**src/rtl/ahb_arb_pkg.sv**
```systemverilog
// Shared types for the AHB bus arbiter: transfer/burst encodings, FSM state
// constants and the burst-length decode used by the beat counter.
package ahb_arb_pkg;

   typedef enum logic [1:0] {
      HTRANS_IDLE   = 2'd0,
      HTRANS_BUSY   = 2'd1,
      HTRANS_NONSEQ = 2'd2,
      HTRANS_SEQ    = 2'd3
   } htrans_t;

   typedef enum logic [2:0] {
      HBURST_SINGLE = 3'd0,
      HBURST_INCR   = 3'd1,
      HBURST_WRAP4  = 3'd2,
      HBURST_INCR4  = 3'd3,
      HBURST_WRAP8  = 3'd4,
      HBURST_INCR8  = 3'd5,
      HBURST_WRAP16 = 3'd6,
      HBURST_INCR16 = 3'd7
   } hburst_t;

   typedef logic [1:0] arb_state_t;

   localparam arb_state_t ST_PARK  = 2'd0;
   localparam arb_state_t ST_OWN   = 2'd1;
   localparam arb_state_t ST_BURST = 2'd2;
   localparam arb_state_t ST_LOCK  = 2'd3;

   // Undefined-length INCR is treated as a burst of max_incr beats so it can be preempted.
   function automatic int unsigned burst_beats(hburst_t b, int unsigned max_incr);
      int unsigned beats;
      case (b)
         HBURST_SINGLE:                beats = 1;
         HBURST_INCR:                  beats = max_incr;
         HBURST_WRAP4,  HBURST_INCR4:  beats = 4;
         HBURST_WRAP8,  HBURST_INCR8:  beats = 8;
         default:                      beats = 16;
      endcase
      return beats;
   endfunction

endpackage

```
**src/rtl/ahb_rr_picker.sv**
```systemverilog
// Combinational round-robin picker: scans req starting one past ptr and
// returns the first requester as a one-hot vector.
module ahb_rr_picker #(
   parameter int N = 4
) (
   input  logic [N-1:0]         req,
   input  logic [$clog2(N)-1:0] ptr,
   output logic [N-1:0]         winner,
   output logic                 valid
);

   localparam int IDX_W = $clog2(N);

   logic [IDX_W-1:0] idx;

   always_comb begin
      winner = '0;
      valid  = 1'b0;
      idx    = '0;
      // k runs to N so the previous owner is considered last.
      for (int k = 1; k <= N; k++) begin
         idx = IDX_W'((int'(ptr) + k) % N);
         if (!valid && req[idx]) begin
            winner[idx] = 1'b1;
            valid       = 1'b1;
         end
      end
   end

endmodule

```
**src/rtl/ahb_bus_arbiter.sv**
```systemverilog
// AHB address/control bus arbiter: round-robin grants, burst-boundary
// rearbitration, INCR fairness cap, locked transfers and default-master parking.
module ahb_bus_arbiter
   import ahb_arb_pkg::*;
#(
   parameter int NUM_MASTERS    = 4,
   parameter int DEFAULT_MASTER = 0,
   parameter int MAX_INCR_BEATS = 16
) (
   input  logic                           hclk,
   input  logic                           hreset,
   input  logic [NUM_MASTERS-1:0]         hbusreq,
   input  logic [NUM_MASTERS-1:0]         hlock,
   input  logic [1:0]                     htrans,
   input  logic [2:0]                     hburst,
   input  logic                           hready,
   output logic [NUM_MASTERS-1:0]         hgrant,
   output logic [$clog2(NUM_MASTERS)-1:0] hmaster,
   output logic                           hmastlock
);

   localparam int IDX_W = $clog2(NUM_MASTERS);
   localparam int CNT_W = $clog2((MAX_INCR_BEATS > 16 ? MAX_INCR_BEATS : 16) + 1);
   localparam logic [NUM_MASTERS-1:0] DEFAULT_GRANT =
      {{(NUM_MASTERS-1){1'b0}}, 1'b1} << DEFAULT_MASTER;
   localparam logic [IDX_W-1:0] DEFAULT_IDX = IDX_W'(DEFAULT_MASTER);

   htrans_t                trans;
   hburst_t                burst;
   arb_state_t             state_reg, state_next;
   logic [NUM_MASTERS-1:0] grant_reg, grant_next;
   logic [IDX_W-1:0]       master_reg, master_next;
   logic                   mastlock_reg, mastlock_next;
   logic [IDX_W-1:0]       ptr_reg, ptr_next;
   logic [CNT_W-1:0]       cnt_reg, cnt_next;
   logic                   tail_reg, tail_next;

   logic [NUM_MASTERS-1:0] pick_onehot;
   logic                   pick_valid;
   logic [IDX_W-1:0]       pick_idx;
   logic [IDX_W-1:0]       owner_idx;
   logic [CNT_W-1:0]       new_beats;
   logic                   owner_req, owner_lock, settled;
   logic                   beat_accept, idle_accept, last_beat, rearb;

   assign trans = htrans_t'(htrans);
   assign burst = hburst_t'(hburst);

   ahb_rr_picker #(.N(NUM_MASTERS)) u_picker (
      .req    (hbusreq),
      .ptr    (ptr_reg),
      .winner (pick_onehot),
      .valid  (pick_valid)
   );

   always_comb begin
      owner_idx = '0;
      pick_idx  = '0;
      for (int i = 0; i < NUM_MASTERS; i++) begin
         if (grant_reg[i])   owner_idx = IDX_W'(i);
         if (pick_onehot[i]) pick_idx  = IDX_W'(i);
      end
   end

   assign owner_req   = hbusreq[owner_idx];
   assign owner_lock  = hlock[owner_idx];
   // htrans/hburst belong to hmaster, so they only describe the grant owner once hmaster caught up.
   assign settled     = (master_reg == owner_idx);
   assign new_beats   = CNT_W'(burst_beats(burst, MAX_INCR_BEATS));
   assign beat_accept = hready && (trans == HTRANS_NONSEQ || trans == HTRANS_SEQ);
   assign idle_accept = hready && (trans == HTRANS_IDLE);

   always_comb begin
      cnt_next = cnt_reg;
      if (hready && trans == HTRANS_NONSEQ)
         cnt_next = new_beats;
      else if (hready && trans == HTRANS_SEQ && cnt_reg != '0)
         cnt_next = cnt_reg - CNT_W'(1);
   end

   assign last_beat = beat_accept && (cnt_next == CNT_W'(1));

   always_comb begin
      state_next = state_reg;
      tail_next  = tail_reg;
      rearb      = 1'b0;
      case (state_reg)
         ST_PARK: rearb = hready;
         ST_OWN: begin
            if (owner_lock) begin
               state_next = ST_LOCK;
               tail_next  = 1'b0;
            end else if (settled && hready && trans == HTRANS_NONSEQ && new_beats > CNT_W'(1))
               state_next = ST_BURST;
            else
               rearb = hready && (!owner_req || (settled && (idle_accept || last_beat)));
         end
         ST_BURST: begin
            if (owner_lock) begin
               state_next = ST_LOCK;
               tail_next  = 1'b0;
            end else
               rearb = settled && (last_beat || idle_accept);
         end
         ST_LOCK: begin
            // After hlock drops, one more accepted cycle carries the locked tail.
            if (owner_lock)
               tail_next = 1'b0;
            else if (hready) begin
               if (tail_reg) begin
                  rearb     = 1'b1;
                  tail_next = 1'b0;
               end else
                  tail_next = 1'b1;
            end
         end
         default: state_next = ST_PARK;
      endcase
      if (rearb)
         state_next = pick_valid ? ST_OWN : ST_PARK;
   end

   always_comb begin
      grant_next    = grant_reg;
      ptr_next      = ptr_reg;
      master_next   = master_reg;
      mastlock_next = mastlock_reg;
      if (rearb) begin
         if (pick_valid) begin
            grant_next = pick_onehot;
            ptr_next   = pick_idx;
         end else
            grant_next = DEFAULT_GRANT;
      end
      if (hready) begin
         master_next   = owner_idx;
         mastlock_next = owner_lock;
      end
   end

   always_ff @(posedge hclk or posedge hreset) begin
      if (hreset) begin
         state_reg    <= ST_PARK;
         grant_reg    <= DEFAULT_GRANT;
         master_reg   <= DEFAULT_IDX;
         mastlock_reg <= 1'b0;
         ptr_reg      <= DEFAULT_IDX;
         cnt_reg      <= '0;
         tail_reg     <= 1'b0;
      end else begin
         state_reg    <= state_next;
         grant_reg    <= grant_next;
         master_reg   <= master_next;
         mastlock_reg <= mastlock_next;
         ptr_reg      <= ptr_next;
         cnt_reg      <= cnt_next;
         tail_reg     <= tail_next;
      end
   end

   assign hgrant    = grant_reg;
   assign hmaster   = master_reg;
   assign hmastlock = mastlock_reg;

endmodule

```
**config.mk**
```make
export PLATFORM = asap7
export DESIGN_NAME = ahb_bus_arbiter
export DESIGN_NICKNAME = d
export VERILOG_FILES = /design/src/rtl/ahb_arb_pkg.sv /design/src/rtl/ahb_rr_picker.sv /design/src/rtl/ahb_bus_arbiter.sv
export SDC_FILE = /design/constraint.sdc
export NUM_CORES = 1
export LEC_CHECK = 0
export BUFFER_PORTS_ARGS = -buffer_cell BUFx2_ASAP7_75t_R
export CORE_MARGIN = 0.5
export CORE_UTILIZATION = 50
export CORNER = BC
export CTS_BUF_LIST = BUFx8_ASAP7_75t_R BUFx16f_ASAP7_75t_R
export CTS_CLUSTER_SIZE = 16
export DETAILED_ROUTE_END_ITERATION = 10
export PLACE_DENSITY = 0.69
export SLEW_MARGIN = 20
export SYNTH_ARGS = -nofsm -noshare
export SYNTH_HDL_FRONTEND = slang
export SYNTH_HIERARCHICAL = 1
export SYNTH_MINIMUM_KEEP_SIZE = 0
export SYNTH_SLANG_ARGS = --single-unit
```
**constraint.sdc**
```tcl
# times in ps, capacitances in fF
create_clock -name hclk -period 630 [get_ports hclk]
set_input_delay 31.5 -clock hclk [delete_from_list [all_inputs] [get_ports hclk]]
set_output_delay 31.5 -clock hclk [all_outputs]
set_load 0.5 [all_outputs]
```
==> results.cfg, run 1 <==
[sta]
setup_viol = 0
period_share_pct = 40.4
fmax_mhz = 3930
maxSlewViolCount = 0
finalSetupTns_ps = 0
hold_violations = 0
rsz0062_at_grt = no
min_period_ps = 255
clock_skew_ps = 1.48
fin_ws_ps = 375
tightest_slew_ps = 109
maxSlewHeadroom_pct = 65.8

[critical_path]
crit_path_end_kind = register
reg2reg_from = hgrant[1]
reg2regPathDepth = 7
start_kind = register
slowest_stage = DFFASRHQNx1
worstPathArrival_ps = 274
cpMostUsedCell = OA211x2
required_ps = 649
crit_type = register to register
crit_path_cell_trace = XOR2x1, OR3x1, AO31x2, AO22x1, OA211x2, OA211x2, AOI22x1
cp_slowest_stage_delay_ps = 66
cp_max_fo = 8
crit_start = hgrant[1]

[worst_hold_path]
min_path_type = primary input to asynchronous set/reset pin

[cts]
cts_buffers = 3
clock_path_buffers = 2
postCtsSetupBuffers = 0
clk_pin_slew_worst_paths_ps = 11
cts_tree = done
cts_resized = 0
cts_max_level = 1
cts_root_buf = BUFx8
hold_buffers = 0
cts_sinks = 17
clk_latency_ps = 34

[die]
boundaryPins = 23
coreArea_um2 = 42.3
die_y_um = 7.61
die_x_um = 7.61
row_count = 24
start_util_pct = 51.6
dieArea_um2 = 57.9

[synthesis]
synth_top_cell_by_area = DFFASRHQNx1
synth.cell_area_um2 = 21.9
synth_area_leaders = DFFASRHQNx1 29%, INVx1 5.8%, AO21x1 5.2%
synth_common_cells = 29 x INVx1, 17 x DFFASRHQNx1, 13 x AO21x1, 13 x NAND2x1
async_reset_ff_share_pct = 100
synth_cells = 174
synth_ff_type = DFFASRHQNx1
syn_area_per_cell_um2 = 0.126
synth_top_area_share_pct = 29.5
ys_seq_area_share_pct = 29.5
synth.most_common_cell = INVx1
synth.distinct_cells = 41
ys_seq_elements = 17
yosysWarnings = 33

[outcome]
outcome = complete, no violations

[cells_and_area]
syn_to_final_growth_pct = 13.1
seqCellArea_um2 = 6.44
fillCellCount = 230
instances_no_fill = 255
n_antenna_cell = 0
largest_register_ffs = 5
multi_input_area_um2 = 12.2
layout-drive-gt1-share_pct = 30.4
nNetsFinal = 224

[global_route]
grt_pass1_vias = 1601
grt_pass1_wl_um = 666
grt_max_degree = 18
global_route.usage.total_pct = 8.93
overflow = 0

[route]
drc_errors = 0
drt_iter0_drc = 43
via_count = 1674
first_pass_iters = 3
wl_um = 388
wl_per_cell_um = 1.52
via_per_inst = 6.56
ant_nets = 0

[placement]
dp_hpwl_um = 313
gp_congestion = 0.546
preCtsSetupSlack_ps = 379
numPortBuffers = 22
dpl.cell_count = 251

[pwr]
p_leak_nw = 12.9
irDropWorstVdd_mv = 2.03
power_density_nw_per_um2 = 10300

[job]
drv_cap = 0
## power by group
part           internal (mW)  switching, mW
logic                 0.0644         0.0676
registers             0.0618         0.0250
clock network         0.0219         0.0133
## worst max-delay path: cells and delay by family (launching register included)
kind             cells  cell delay, ps
AO/OA/AOI/OAI        5             117
XOR/XNOR             1              30
flip-flops           1              66
AND/OR/NAND/NOR      1              25
## layout by cell type, fill, tap and decap left out, types with 5 or more instances in the layout
master	Yosys	routed
OR4x1	5	5
NAND2x1	13	13
OA21x2	6	6
TIEHIx1	1	17
BUFx2	0	22
INVx1	29	30
AND4x1	8	8
AO21x1	13	13
DFFASRHQNx1	17	17
OR3x1	5	5
OA211x2	8	8
AOI21x1	8	8
AND3x1	5	5
## area by class of cell
class,instances,area share [%]
multi-input combinational,112,49.5
sequential,17,26.1
inverter,35,6.96
timing repair buffer,22,6.49
tap,48,5.66
tie,17,3.01
clock buffer,3,2.12
clock inverter,1,0.177
## worst paths after layout
| path | slack, ps | to |
|---|---|---|
| max | 375 | ptr_reg[1] |
| min | 21 | hmaster[0] |
| max reg2reg | 375 | ptr_reg[1] |
| min reg2reg | 40 | ptr_reg[0] |
| max in group asynchronous | 561 | hgrant[0] |
| min in group hclk | 23 | cnt_reg[3] |
## per-stage QoR
| stage | utilization [%] | hold slack (ps) | instance area [µm²] | power, mW |
|---|---|---|---|---|
| 2_1_floorplan | - | 37.2 | 22.6 | 0.213 |
| 3_3_place_gp | 57.1 | 38.9 | 24.2 | 0.217 |
| 3_5_place_dp | 57.1 | 39.0 | 24.2 | 0.219 |
| 6_report | 58.4 | 20.6 | 24.7 | 0.254 |
| 5_1_grt | 58.4 | 23.1 | 24.7 | 0.263 |
| 4_1_cts | 58.4 | 22.0 | 24.7 | 0.254 |
## per-layer routing
metal	global-route usage (%)	wire, µm	up-vias	share of wire (%)
M5	3.02	11	0	2.8
M4	1.30	18	20	4.6
M7	0	0	-	0
M3	20.5	219	80	56
M1	-	-	649	-
M2	18.2	140	925	36
M6	0	0	0	0
## cells by family (layout without fill, tap and decap cells)
logic type	count (synthesis)	after routing	share of synthesized area, %
other	1	17	0.200
AO/OA/AOI/OAI	53	53	28.3
XOR/XNOR	3	3	2.27
flip-flops	17	17	29.5
buffers and inverters	44	61	14.3
AND/OR/NAND/NOR	56	56	25.5
(Power assumes the default switching activity.)
==> run 2: changes to the inputs <==
--- a/config.mk
+++ b/config.mk
@@ -12,7 +12,7 @@
 export CTS_BUF_LIST = BUFx8_ASAP7_75t_R BUFx16f_ASAP7_75t_R
 export CTS_CLUSTER_SIZE = 16
 export DETAILED_ROUTE_END_ITERATION = 10
-export PLACE_DENSITY = 0.69
+export PLACE_DENSITY = 0.72
 export SLEW_MARGIN = 20
 export SYNTH_ARGS = -nofsm -noshare
 export SYNTH_HDL_FRONTEND = slang
==> constraint.sdc (replaced) <==
# times in ps, capacitances in fF
create_clock -name hclk -period 230 [get_ports hclk]
set_input_delay 11.5 -clock hclk [delete_from_list [all_inputs] [get_ports hclk]]
set_output_delay 11.5 -clock hclk [all_outputs]
set_load 0.5 [all_outputs]
==> run 2 against run 1 <==
Against the previous run:
- the run now ends with setup timing unresolved
- worst setup slack got worse by 380 ps
- combinational power rose to 3.6 times the previous value
- via count rose by 6.5%
- cell count rose by 7.1%
- sequential share of layout area fell by 1.7 points
- global-route usage rose by 0.54 points
- first-iteration DRC count rose by 19%
- worst hold slack got worse by 18 ps
- design area rose by 7.1%
- die area did not move
- clock skew fell by 0.31 ps
==> results.cfg, run 2 (synthesized netlist as in run 1, its figures left out) <==
[placement]
dp_hpwl_um = 334
numPortBuffers = 22
placed_cell_area_um2 = 25.1
gp_congestion = 0.545

[route]
via_count = 1783
wl_m2_um = 145
drc_errors = 0
ant_nets = 0
wl_per_cell_um = 1.56
wl_m4_um = 25
via_per_inst = 6.53
drt_iter0_drc = 51
wl_m3_um = 240
first_pass_iters = 2
wl_um = 426

[sta]
setup_viol = 4
maxSlewViolCount = 0
period_share_pct = 101
fin_ws_ps = -2.79
hold_violations = 0
clock_skew_ps = 1.18
tightest_slew_ps = 111
maxSlewHeadroom_pct = 65.4
finalSetupTns_ps = -8.40
fmax_mhz = 4300
fin_hold_ws_ps = 2.40
min_period_ps = 233
rsz0062_at_grt = yes

[cts]
hold_buffers = 0
clock_path_buffers = 2
cts_sinks = 17
cts_buffers = 3
cts_tree = done
clk_pin_slew_worst_paths_ps = 11
cts_max_level = 1
cts_root_buf = BUFx8
clk_latency_ps = 34

[pwr]
p_int_mw = 0.465
p_leak_nw = 14.9
combPwrFrac_pct = 60.7
switching_share_pct = 40.4
switchingPower_mw = 0.315
power_mw = 0.780
power_density_nw_per_um2 = 29400
seqPwrFrac_pct = 26.4
clkPwrFrac_pct = 12.8
irDropWorstVdd_mv = 5.22

[cells_and_area]
largest_register_ffs = 5
fillCellCount = 233
nNetsFinal = 242
multi_input_area_um2 = 12.2
final_area_um2 = 26.5
layout_commonest_cell = INVx1
fin_util_pct = 62.6
layout_common_cells = 28 x INVx1, 22 x BUFx2, 17 x DFFASRHQNx1, 17 x TIEHIx1, 15 x BUFx3
syn_to_final_growth_pct = 21.2
n_antenna_cell = 0
layout-drive-gt1-share_pct = 36.9
seqCellArea_um2 = 6.44

[worst_hold_path]
min_path_type = primary input to register
hp-start = hburst[1]

[critical_path]
crit_type = register to register
cp_max_fo = 8
start_kind = register
slowest_stage = DFFASRHQNx1
cp_slowest_stage_delay_ps = 50
crit_path_cell_trace = BUFx3, OR3x1, INVx1, OA31x2, AND5x1, OA211x2, OA211x2, AO21x2
crit_start = hmaster[0]
required_ps = 251
crit_path_end_kind = register
reg2reg_from = hmaster[0]
cpMostUsedCell = OA211x2
worstPathArrival_ps = 254

[die]
coreArea_um2 = 42.3
die_x_um = 7.61
start_util_pct = 51.6
dieArea_um2 = 57.9
boundaryPins = 23
row_count = 24
die_y_um = 7.61

[global_route]
grt_max_degree = 18
grt_pass1_wl_um = 702
global_route.usage.total_pct = 9.47
grt_pass1_vias = 1688
overflow = 0

[outcome]
violations = setup timing
outcome = finished with violations

[job]
drv_cap = 0
==> run 2: cell count changes in the layout (fill, tap and decap cells not counted) <==
cell | before | now
INVx3 | 1 | 2
BUFx6f | 0 | 2
BUFx3 | 0 | 15
INVx2 | 3 | 4
INVx1 | 30 | 28
BUFx4f | 0 | 1
==> run 2: worst max-delay path, delay by kind of cell (launching register included) <==
kind,cells,cell delay (ps)
buf+inv,2,29
compound gates,4,87
flops,1,50
simple gates,2,51
==> run 2: final timing paths <==
kind | end | slack, ps | cells after the start
max | hgrant[2] | -3 | 8
min | cnt_reg[3] | 2 | 3
max reg2reg | hgrant[2] | -3 | 8
min reg2reg | ptr_reg[1] | 40 | 1
max in group asynchronous | hgrant[0] | 182 | 2
min in group asynchronous | cnt_reg[0] | 4 | 2
==> run 2: area by class of cell <==
| type | count | area share, % |
|---|---|---|
| clock buffer | 3 | 1.98 |
| sequential | 17 | 24.3 |
| tie | 17 | 2.81 |
| timing repair buffer | 40 | 12.5 |
| inverter | 35 | 6.60 |
| tap | 48 | 5.28 |
| multi-input combinational | 112 | 46.2 |
| clock inverter | 1 | 0.220 |
==> run 2: repair_timing <==
| item | CTS | global route |
|---|---|---|
| setup endpoints to repair | 8 | 8 |
| pin swaps | 8 | 7 |
| resized for setup | 1 | 2 |
| setup buffers | 8 | 0 |
==> run 2: routing by layer <==
layer	vias up	global-route usage, %	part of all wire, %
M1	686	-	-
M2	978	18.6	34
M3	98	22.0	56
M4	21	1.58	5.9
M5	0	3.33	3.8
M6	0	0	0
M7	-	0	0
==> run 2: power by group through the flow <==
stage | clock network [mW] | registers [mW] | logic, mW
after global placement | 0 | 0.218 | 0.415
final | 0.100 | 0.206 | 0.474
after global routing | 0.104 | 0.208 | 0.489
after floorplan | 0 | 0.217 | 0.365
after CTS | 0.101 | 0.206 | 0.468
after detailed placement | 0 | 0.219 | 0.422
==> run 2: metrics by stage <==
stage               worst slack, ps  instances
floorplan                     -2.45        190
global placement              -6.65        261
detailed placement            -7.76        261
CTS                           -1.74        273
global route                  -6.14        273
finish                        -2.79        273
==> run 3: changes to the inputs <==
--- a/config.mk
+++ b/config.mk
@@ -6,6 +6,7 @@
 export NUM_CORES = 1
 export LEC_CHECK = 0
 export BUFFER_PORTS_ARGS = -buffer_cell BUFx2_ASAP7_75t_R
+export CORE_ASPECT_RATIO = 0.8
 export CORE_MARGIN = 0.5
 export CORE_UTILIZATION = 50
 export CORNER = BC
==> run 3 against run 2 <==
Against the previous run:
- the flow still finishes with violations (setup timing)
- power up 1.4%
- highest routed layer unchanged
- via count down 1.2%
- largest power group unchanged
- register-to-register slack about the same
- first-iteration DRC count down 25%
- utilization up 0.74 points
- clock power about the same
- critical path depth unchanged
==> results.cfg, run 3 (synthesized netlist as in run 1, its figures left out) <==
[placement]
dp_hpwl_um = 335
numPortBuffers = 22
placed_cell_area_um2 = 25.4
gp_congestion = 0.538

[cts]
cts_sinks = 17
cts_tree = done
hold_buffers = 0
cts_max_level = 1
cts_buffers = 3
cts_root_buf = BUFx8
clock_path_buffers = 2
clk_pin_slew_worst_paths_ps = 12
clk_latency_ps = 34
cts_resized = 0

[cells_and_area]
layout_common_cells = 30 x INVx1, 22 x BUFx2, 19 x BUFx3
layout-drive-gt1-share_pct = 36.6
n_antenna_cell = 0
nNetsFinal = 244
layout_commonest_cell = INVx1
final_area_um2 = 26.4
fillCellCount = 247
syn_to_final_growth_pct = 20.6
largest_register_ffs = 5

[die]
die_y_um = 6.91
row_count = 21
dieArea_um2 = 58.0
boundaryPins = 23
die_x_um = 8.39
coreArea_um2 = 41.6
start_util_pct = 52.5

[sta]
fin_ws_ps = -2.65
fmax_mhz = 4300
rsz0062_at_grt = yes
maxSlewViolCount = 0
maxSlewHeadroom_pct = 66.1
setup_viol = 3
clock_skew_ps = 1.78
tightest_slew_ps = 108
period_share_pct = 101
hold_violations = 0
min_period_ps = 233

[critical_path]
start_kind = register
worstPathArrival_ps = 252
reg2reg_from = hgrant[1]
required_ps = 250
crit_type = register to register
cp_max_fo = 8
crit_path_end_kind = register
crit_start = hgrant[1]

[pwr]
p_leak_nw = 14.9
irDropWorstVdd_mv = 9.78
power_mw = 0.791
power_density_nw_per_um2 = 30000

[worst_hold_path]
min_path_type = primary input to asynchronous set/reset pin

[global_route]
use_m2_pct = 23.3
grt_most_used_layer = M2
gr-usage-m4_pct = 1.99
use_m3_pct = 17.9
grt_pass1_wl_um = 684
global_route.usage.total_pct = 9.15
grt_max_degree = 18
grt_pass1_vias = 1659
overflow = 0

[route]
drc_errors = 0
ant_nets = 0
wl_um = 415
first_pass_iters = 3
via_per_inst = 6.55
wl_per_cell_um = 1.54
via_count = 1761
drt_iter0_drc = 38

[outcome]
outcome = finished with violations
violations = setup timing

[job]
drv_cap = 0
-- run 3: cell types whose count changed in the layout (fill, tap and decap cells not counted), sizes merged --
cell  change
BUF       +2
-- run 3: worst max-delay path, stage by stage, from the launching register on --
cell	delay, ps
DFFASRHQNx1	42
BUFx3	18
XOR2x1	20
OR3x1	24
AO31x2	18
AO22x1	18
OA211x2	35
OA211x2	29
AOI22x1	11
-- run 3: layout make-up --
cell class / count / area, µm² / share of cell area [%]
Clock inverter: 1 / 0.0437 / 0.166
Multi-Input combinational cell: 112 / 12.2 / 46.5
Tap cell: 42 / 1.22 / 4.65
Clock buffer: 3 / 0.525 / 1.99
Timing Repair Buffer: 42 / 3.41 / 12.9
Tie cell: 17 / 0.744 / 2.82
Sequential cell: 17 / 6.44 / 24.4
Inverter: 35 / 1.72 / 6.53
-- run 3: final timing paths --
path / to / slack (ps) / cells past startpoint
max: ptr_reg[1] / -3 / 8
min: cnt_reg[4] / 0.8 / 2
max reg2reg: ptr_reg[1] / -3 / 8
min reg2reg: ptr_reg[0] / 39 / 1
max in group asynchronous: hgrant[0] / 185 / 2
min in group hclk: cnt_reg[3] / 1 / 3
-- run 3: layer usage --
metal / routed length, µm / share of wire, %
M4: 38 / 9.2
M3: 198 / 48
M2: 170 / 41
M6: 0 / 0
M7: 0 / 0
M5: 7 / 1.7
-- run 3: report_power, final --
| group | switching, mW | internal (mW) | total, mW |
|---|---|---|---|
| Sequential | 0.0347 | 0.169 | 0.203 |
| Combinational | 0.241 | 0.249 | 0.490 |
| Clock | 0.0372 | 0.0601 | 0.0973 |
-- run 3: stage by stage --
| stage | hold WS [ps] | setup WS, ps | instances | TNS [ps] | utilization (%) |
|---|---|---|---|---|---|
| after floorplan | 19.1 | -2.45 | 190 | -4.26 | - |
| after global placement | 38.0 | 0.525 | 261 | 0 | 61.1 |
| after detailed placement | 38.4 | -3.45 | 261 | -8.75 | 61.1 |
| after CTS | 2.71 | -2.29 | 266 | -6.27 | 62.7 |
| after global routing | 4.01 | -7.57 | 269 | -37.9 | 63.3 |
| final | 0.834 | -2.65 | 269 | -6.58 | 63.3 |
-- run 3: repair_timing --
action,in CTS,in global routing
setup buffers,1,3
setup endpoints to repair,6,7
hold endpoints to repair,0,0
pin swaps,5,9
